$ cat src/rtl/memsplit_dma_master_if.sv
// MemSplit32 request/acknowledge/response bus bundle.
// The DMA engine drives it through the master modport, and a memory or CSR
// responder answers through the slave modport.
interface memsplit_dma_master_if;
  logic        bus_req_o;
  logic        bus_we_o;
  logic [31:0] bus_addr_bo;
  logic [3:0]  bus_be_bo;
  logic [31:0] bus_wdata_bo;
  logic        bus_ack_i;
  logic        bus_resp_i;
  logic [31:0] bus_rdata_bi;

  modport master (
    output bus_req_o, bus_we_o, bus_addr_bo, bus_be_bo, bus_wdata_bo,
    input  bus_ack_i, bus_resp_i, bus_rdata_bi
  );

  modport slave (
    input  bus_req_o, bus_we_o, bus_addr_bo, bus_be_bo, bus_wdata_bo,
    output bus_ack_i, bus_resp_i, bus_rdata_bi
  );
endinterface

$ cat src/rtl/memsplit_dma_master.sv
// MemSplit32 block-copy DMA master.
// For each word the engine issues one read, waits for the read response, and
// then writes the captured data. A watchdog aborts any bus phase that stalls
// for BUS_TIMEOUT cycles.
//
//  state   | meaning
//  --------+-----------------------------------------------------------
//  IDLE    | no transfer; start_i is sampled here
//  RD_REQ  | read request on the bus, waiting for ack
//  RD_WAIT | read accepted, waiting for resp and its data
//  WR_REQ  | write request with the captured data, waiting for ack
module memsplit_dma_master #(
  parameter int BUS_TIMEOUT = 1024,
  parameter int LEN_W       = 16
) (
  input  logic                  clk_i,
  input  logic                  arst_i,
  input  logic                  start_i,
  input  logic                  abort_i,
  input  logic [31:0]           src_addr_bi,
  input  logic [31:0]           dst_addr_bi,
  input  logic [LEN_W-1:0]      len_bi,
  output logic                  busy_o,
  output logic                  done_o,
  output logic                  err_o,
  output logic [LEN_W-1:0]      words_done_bo,
  memsplit_dma_master_if.master bus
);

  localparam int          CNT_W     = $clog2(BUS_TIMEOUT + 1);
  localparam logic [31:0] ADDR_MASK = 32'hFFFF_FFFC;

  typedef enum logic [1:0] {IDLE, RD_REQ, RD_WAIT, WR_REQ} state_t;

  state_t           state_q, state_d;
  logic [31:0]      src_q, src_d, dst_q, dst_d;
  logic [31:0]      addr_q, addr_d, wdata_q, wdata_d;
  logic [LEN_W-1:0] len_q, len_d, words_q, words_d, words_inc;
  logic [CNT_W-1:0] cnt_q, cnt_d, cnt_inc;
  logic [3:0]       be_q, be_d;
  logic             req_q, req_d, we_q, we_d;
  logic             done_q, done_d, err_q, err_d;
  logic             ack_ok, tmo;

  // An ack counts only while a request is actually on the bus.
  assign ack_ok    = bus.bus_ack_i && req_q;
  assign cnt_inc   = cnt_q + CNT_W'(1);
  // The phase times out when one more idle cycle would bring the counter to BUS_TIMEOUT.
  assign tmo       = (cnt_inc == CNT_W'(BUS_TIMEOUT));
  assign words_inc = words_q + LEN_W'(1);

  // Decode the next state and next values for every registered output.
  always_comb begin
    state_d = state_q;
    src_d   = src_q;
    dst_d   = dst_q;
    len_d   = len_q;
    words_d = words_q;
    addr_d  = addr_q;
    wdata_d = wdata_q;
    be_d    = be_q;
    req_d   = req_q;
    we_d    = we_q;
    done_d  = 1'b0;
    err_d   = 1'b0;
    cnt_d   = cnt_inc;

    case (state_q)
      IDLE: begin
        cnt_d = '0;
        if (start_i) begin
          words_d = '0;
          if (len_bi != '0) begin
            src_d   = src_addr_bi & ADDR_MASK;
            dst_d   = dst_addr_bi & ADDR_MASK;
            len_d   = len_bi;
            addr_d  = src_addr_bi & ADDR_MASK;
            req_d   = 1'b1;
            we_d    = 1'b0;
            be_d    = 4'hF;
            state_d = RD_REQ;
          end else begin
            done_d = 1'b1;
          end
        end
      end
      RD_REQ: begin
        if (abort_i) begin
          state_d = IDLE;
        end else if (ack_ok) begin
          req_d   = 1'b0;
          state_d = RD_WAIT;
        end else if (tmo) begin
          err_d   = 1'b1;
          state_d = IDLE;
        end
      end
      RD_WAIT: begin
        if (abort_i) begin
          state_d = IDLE;
        end else if (bus.bus_resp_i) begin
          wdata_d = bus.bus_rdata_bi;
          addr_d  = dst_q;
          req_d   = 1'b1;
          we_d    = 1'b1;
          state_d = WR_REQ;
        end else if (tmo) begin
          err_d   = 1'b1;
          state_d = IDLE;
        end
      end
      WR_REQ: begin
        if (abort_i) begin
          state_d = IDLE;
        end else if (ack_ok) begin
          words_d = words_inc;
          src_d   = src_q + 32'd4;
          dst_d   = dst_q + 32'd4;
          if (words_inc == len_q) begin
            done_d  = 1'b1;
            state_d = IDLE;
          end else begin
            addr_d  = src_q + 32'd4;
            we_d    = 1'b0;
            state_d = RD_REQ;
          end
        end else if (tmo) begin
          err_d   = 1'b1;
          state_d = IDLE;
        end
      end
      default: state_d = IDLE;
    endcase

    // Leaving a bus phase for IDLE always releases the bus.
    if (state_d == IDLE && state_q != IDLE) begin
      req_d = 1'b0;
      we_d  = 1'b0;
    end
    if (state_d != state_q) begin
      cnt_d = '0;
    end
  end

  // State and output registers. An asynchronous reset drops the bus request at once.
  always_ff @(posedge clk_i or posedge arst_i) begin
    if (arst_i) begin
      state_q <= IDLE;
      src_q   <= '0;
      dst_q   <= '0;
      len_q   <= '0;
      words_q <= '0;
      addr_q  <= '0;
      wdata_q <= '0;
      be_q    <= '0;
      req_q   <= 1'b0;
      we_q    <= 1'b0;
      done_q  <= 1'b0;
      err_q   <= 1'b0;
      cnt_q   <= '0;
    end else begin
      state_q <= state_d;
      src_q   <= src_d;
      dst_q   <= dst_d;
      len_q   <= len_d;
      words_q <= words_d;
      addr_q  <= addr_d;
      wdata_q <= wdata_d;
      be_q    <= be_d;
      req_q   <= req_d;
      we_q    <= we_d;
      done_q  <= done_d;
      err_q   <= err_d;
      cnt_q   <= cnt_d;
    end
  end

  assign busy_o           = (state_q != IDLE);
  assign done_o           = done_q;
  assign err_o            = err_q;
  assign words_done_bo    = words_q;
  assign bus.bus_req_o    = req_q;
  assign bus.bus_we_o     = we_q;
  assign bus.bus_addr_bo  = addr_q;
  assign bus.bus_be_bo    = be_q;
  assign bus.bus_wdata_bo = wdata_q;

endmodule

$ cat src/flat_wrapper.sv
// flat-port wrapper written by rule: the top's interface ports become plain ports
module memsplit_dma_master_flat 
#(
  parameter int BUS_TIMEOUT = 1024,
  parameter int LEN_W       = 16
)
  (clk_i, arst_i, start_i, abort_i, src_addr_bi, dst_addr_bi, len_bi, busy_o, done_o, err_o, words_done_bo, bus_bus_req_o, bus_bus_we_o, bus_bus_addr_bo, bus_bus_be_bo, bus_bus_wdata_bo, bus_bus_ack_i, bus_bus_resp_i, bus_bus_rdata_bi);
  memsplit_dma_master_if bus_i ();
  input  logic clk_i;
  input  logic arst_i;
  input  logic start_i;
  input  logic abort_i;
  input  logic [31:0] src_addr_bi;
  input  logic [31:0] dst_addr_bi;
  input  logic [LEN_W-1:0] len_bi;
  output logic busy_o;
  output logic done_o;
  output logic err_o;
  output logic [LEN_W-1:0] words_done_bo;
  output wire logic [$bits(bus_i.bus_req_o)-1:0] bus_bus_req_o;
  output wire logic [$bits(bus_i.bus_we_o)-1:0] bus_bus_we_o;
  output wire logic [$bits(bus_i.bus_addr_bo)-1:0] bus_bus_addr_bo;
  output wire logic [$bits(bus_i.bus_be_bo)-1:0] bus_bus_be_bo;
  output wire logic [$bits(bus_i.bus_wdata_bo)-1:0] bus_bus_wdata_bo;
  input wire logic [$bits(bus_i.bus_ack_i)-1:0] bus_bus_ack_i;
  input wire logic [$bits(bus_i.bus_resp_i)-1:0] bus_bus_resp_i;
  input wire logic [$bits(bus_i.bus_rdata_bi)-1:0] bus_bus_rdata_bi;
  assign bus_bus_req_o = bus_i.bus_req_o;
  assign bus_bus_we_o = bus_i.bus_we_o;
  assign bus_bus_addr_bo = bus_i.bus_addr_bo;
  assign bus_bus_be_bo = bus_i.bus_be_bo;
  assign bus_bus_wdata_bo = bus_i.bus_wdata_bo;
  assign bus_i.bus_ack_i = bus_bus_ack_i;
  assign bus_i.bus_resp_i = bus_bus_resp_i;
  assign bus_i.bus_rdata_bi = bus_bus_rdata_bi;
  memsplit_dma_master #(.BUS_TIMEOUT(BUS_TIMEOUT), .LEN_W(LEN_W)) u_core (.clk_i(clk_i), .arst_i(arst_i), .start_i(start_i), .abort_i(abort_i), .src_addr_bi(src_addr_bi), .dst_addr_bi(dst_addr_bi), .len_bi(len_bi), .busy_o(busy_o), .done_o(done_o), .err_o(err_o), .words_done_bo(words_done_bo), .bus(bus_i));
endmodule
$ cat config.mk
export PLATFORM = ihp-sg13g2
export DESIGN_NAME = memsplit_dma_master_flat
export DESIGN_NICKNAME = d
export VERILOG_FILES = /design/src/rtl/memsplit_dma_master_if.sv /design/src/rtl/memsplit_dma_master.sv /design/src/flat_wrapper.sv
export SDC_FILE = /design/constraint.sdc
export NUM_CORES = 1
export LEC_CHECK = 0
export BUFFER_PORTS_ARGS = -buffer_cell sg13g2_buf_2
export CAP_MARGIN = 20
export CORE_UTILIZATION = 61
export DETAILED_ROUTE_END_ITERATION = 8
export PLACE_DENSITY = 0.88
export SLEW_MARGIN = 10
export SYNTH_ARGS = -nofsm -noshare
export SYNTH_HDL_FRONTEND = slang
export SYNTH_SLANG_ARGS = --single-unit
$ cat constraint.sdc
create_clock -name clk_i -period 8.6 [get_ports clk_i]
set_input_delay 1.72 -clock clk_i [delete_from_list [all_inputs] [get_ports clk_i]]
set_output_delay 1.72 -clock clk_i [all_outputs]
set_load 0.02 [all_outputs]
==> impl_metrics.csv <==
group,metric,value,unit
critical_path,reg2reg_to,"u_core.bus.bus_addr_bo[25]",
timing,timing.final.crit_period,3.527,ns
placement,hpwl,31660,µm
synthesis,avgSynthCellArea,16.09,µm²
grt,grt_pass1_vias,9362,
synthesis,ys.flop_type,"dfrbpq_1",
timing,slew_viol_final,0,
cells_and_area,final_common_cell,"buf_2",
critical_path,critPathLaunchType,"primary input",
timing,hold_viol,0,
synthesis,yosys_register_bits,172,
clocking,clockBufferDepth,3,
drt,routedLengthmetal2,21350,µm
timing,tns,0,ns
timing,tightestPinTransition,0.7325,ns
critical_path,crit_type,"primary input to register",
clocking,h-tree-depth,5,
critical_path,cp_data_required_time,8.84,ns
timing,finalSetupViolations,0,
cells_and_area,drive_gt1_share,18.45,%
synthesis,yosys_warnings,1,
floorplan,start_util,62.30,%
clocking,clk_pin_slew,0.03,ns
drt,antenna_left,0,
floorplan,die_w,208.3,µm
clocking,cts_tree,"built",
grt,antenna_found_initial,0,
critical_path,r2r-start,"u_core.words_done_bo[1]",
synthesis,synth.distinct_cells,33,
critical_path,critPathLaunch,"len_bi[3]",
critical_path,crit_slowest_cell,"nand4_1",
placement,placed_area,0.02005,mm²
clocking,cts_setup_buffers,0,
drt,drtPass1Iterations,5,
floorplan,dieArea,0.04337,mm²
pwr,p_leak,645.3,nW
synthesis,syn_inst,1138,
clocking,cts_made_buffers,49,
min_path,hp-class,"register to register",
timing,skew,0.01797,ns
drt,wl,40560,µm
critical_path,cp.depth,10,
placement,gp_congestion,0.5175,
min_path,hp-start,"u_core.src_q[29]",
cells_and_area,final_cell_mix,"buf_2 (200), dfrbpq_1 (172), o21ai_1 (141), buf_1 (122), a21oi_1 (99)",
grt,overflow,0,
grt,grt_pass1_wl,62730,µm
critical_path,arrival,3.77,ns
drt,wl_metal4,2288,µm
timing,finalCritPeriodShare,41.01,%
critical_path,critical_path.n_buffers_inverters,4,
timing,max_freq,283.5,MHz
pwr,power.density,162.3,mW/mm²
run_status,status,"complete, but fails checks",
drt,via_per_inst,6.653,
clocking,clockRootBuffer,"buf_8",
drt,wl_metal3,16870,µm
critical_path,r2r_slack,5.97,ns
timing,drv_fanout,1,
grt,grt_max_degree,17,
critical_path,end_kind,"register",
clocking,hold_buffers,0,
critical_path,worst_path_most_repeated_cell,"buf_1",
cells_and_area,antenna_cells,0,
run,cap_violations,0,
critical_path,cp-endpoint,"u_core.bus.bus_addr_bo[25]",
timing,max-slew-margin-rel,70.78,%
grt,gr-usage-all-layers,12.30,%
run_status,violations,"fanout limit",
drt,vias,9374,
clocking,clkLatencyLatePin,0.38,ns
clocking,ctsResizeCount,0,
cells_and_area,fin_nets,1517,
drt,first_iter_violations,743,
clocking,cts.sinks,172,
cells_and_area,fin_area,0.02161,mm²
timing,rsz0062_at_grt,"no",
critical_path,max_stage_delay,0.34,ns
critical_path,worstPathMaxFanout,8,
critical_path,reg2reg_depth,11,
floorplan,die_y,208.3,µm
drt,wl_per_cell,28.79,µm
floorplan,design.core.area,0.02939,mm²
placement,port_buffers,200,
critical_path,cp_cell_sequence,"buf_2 -> nor4_1 -> nand4_1 -> nand2_1 -> a21o_1 -> a21o_1 -> buf_1 -> buf_1 -> buf_1 -> mux2_1",
synthesis,netlist_area,0.01831,mm²
critical_path,crit_family,"simple AND/OR/NAND/NOR gates",
floorplan,tap_cells,0,
drt,remaining_drc_errors,0,
floorplan,pin_count,207,
floorplan,num_rows,45,
synthesis,seq_area_frac_synth,46.02,%
cells_and_area,syn_to_final_growth,18.04,%
pwr,peakVddDrop,3.779,mV
[registers in the layout (all words and copies together) (netlist names)]
name / flops
u_core.bus.bus_wdata_bo: 32
u_core.bus.bus_addr_bo: 30
u_core.dst_q: 30
u_core.src_q: 30
u_core.len_q: 16
u_core.words_done_bo: 16
u_core.cnt_q: 11
u_core.state_q: 2
u_core.bus.bus_be_bo: 1
u_core.bus.bus_req_o: 1
u_core.bus.bus_we_o: 1
u_core.done_o: 1
u_core.err_o: 1
[where the power goes]
part	internal, mW	total (mW)	switching [mW]
combinational	0.431	0.984	0.552
sequential	1.53	1.71	0.181
clock	0.556	0.819	0.262
total	2.51	3.51	0.995
[worst min-delay path by stage]
stage | end | slack [ns] | cells past startpoint
floorplan | u_core.src_q[29] | 0.27 | 2
global placement | u_core.src_q[29] | 0.29 | 2
detailed placement | u_core.src_q[29] | 0.29 | 2
CTS | u_core.src_q[29] | 0.30 | 2
global route | u_core.src_q[29] | 0.31 | 2
finish | u_core.src_q[29] | 0.30 | 2
[through the flow]
stage | total power, mW | hold slack (ns) | utilization (%) | setup slack [ns] | instances
3_5_place_dp | 2.678 | 0.2934 | 68.20 | 4.671 | 1348
3_3_place_gp | 2.634 | 0.2903 | 68.20 | 4.703 | 1348
6_report | 3.509 | 0.3012 | 73.54 | 5.073 | 1409
4_1_cts | 3.506 | 0.3009 | 73.54 | 5.047 | 1409
5_1_grt | 3.664 | 0.3106 | 73.54 | 4.877 | 1409
2_1_floorplan | 2.367 | 0.2715 | - | 3.749 | 1139
[metal layers]
layer,part of all wire [%],vias up,track usage [%]
Metal5,0.12,-,0
Metal4,5.6,13,0.6046
Metal3,42,377,17.92
Metal2,53,4310,32.24
Metal1,-,4674,-
[layout make-up]
| cell class | instances | area, µm² |
|---|---|---|
| Clock inverter | 12 | 65.32 |
| Timing Repair Buffer | 322 | 2700 |
| Sequential cell | 172 | 8426 |
| Tie cell | 2 | 14.52 |
| Fill cell | 1282 | 7778 |
| Clock buffer | 49 | 1504 |
| Multi-Input combinational cell | 803 | 8638 |
| Inverter | 49 | 266.7 |
[synth_stat cells (3+ instances only)]
| cell type | count | area (µm²) |
|---|---|---|
| and3_1 | 7 | 88.91 |
| nor4_2 | 3 | 65.32 |
| nor2b_1 | 13 | 117.9 |
| xor2_1 | 11 | 159.7 |
| a21o_1 | 30 | 381.0 |
| nand2b_1 | 32 | 290.3 |
| nor2_1 | 68 | 493.5 |
| or2_1 | 7 | 63.50 |
| nand3_1 | 37 | 335.7 |
| and3_2 | 6 | 76.20 |
| o21ai_1 | 141 | 1279 |
| dfrbpq_1 | 172 | 8426 |
| a221oi_1 | 14 | 203.2 |
| and2_1 | 20 | 181.4 |
| a22oi_1 | 34 | 368.9 |
| nand3b_1 | 7 | 88.91 |
| and4_1 | 12 | 174.2 |
| mux2_1 | 87 | 1579 |
| inv_1 | 49 | 266.7 |
| nor4_1 | 9 | 97.98 |
| buf_8 | 5 | 117.9 |
| nand2_1 | 66 | 479.0 |
| buf_2 | 15 | 136.1 |
| nor3_1 | 20 | 181.4 |
| nand4_1 | 34 | 370.1 |
| or3_1 | 4 | 50.80 |
| xnor2_1 | 35 | 508.0 |
| buf_1 | 87 | 631.4 |
| or4_1 | 5 | 72.58 |
| a21oi_1 | 99 | 898.1 |
| buf_4 | 6 | 87.09 |
[kinds of logic (layout without fill, tap and decap cells)]
logic type      after synthesis  after routing  share of synthesized area (%)
compound gates              318            318                          17.10
xor+xnor                     46             46                          3.647
buf+inv                     162            432                          6.768
flops                       172            172                          46.02
mux                          87             87                          8.621
other cells                   1              2                        0.03964
simple gates                352            352                          17.81
[worst reg2reg max path: cells and delay by family, from the launching register on]
| kind | cells | stage delay, ns |
|---|---|---|
| compound gates | 2 | 0.34 |
| buf+inv | 4 | 0.86 |
| flops | 1 | 0.24 |
| mux | 1 | 0.21 |
| simple gates | 4 | 0.85 |
(Power assumes the default switching activity.)
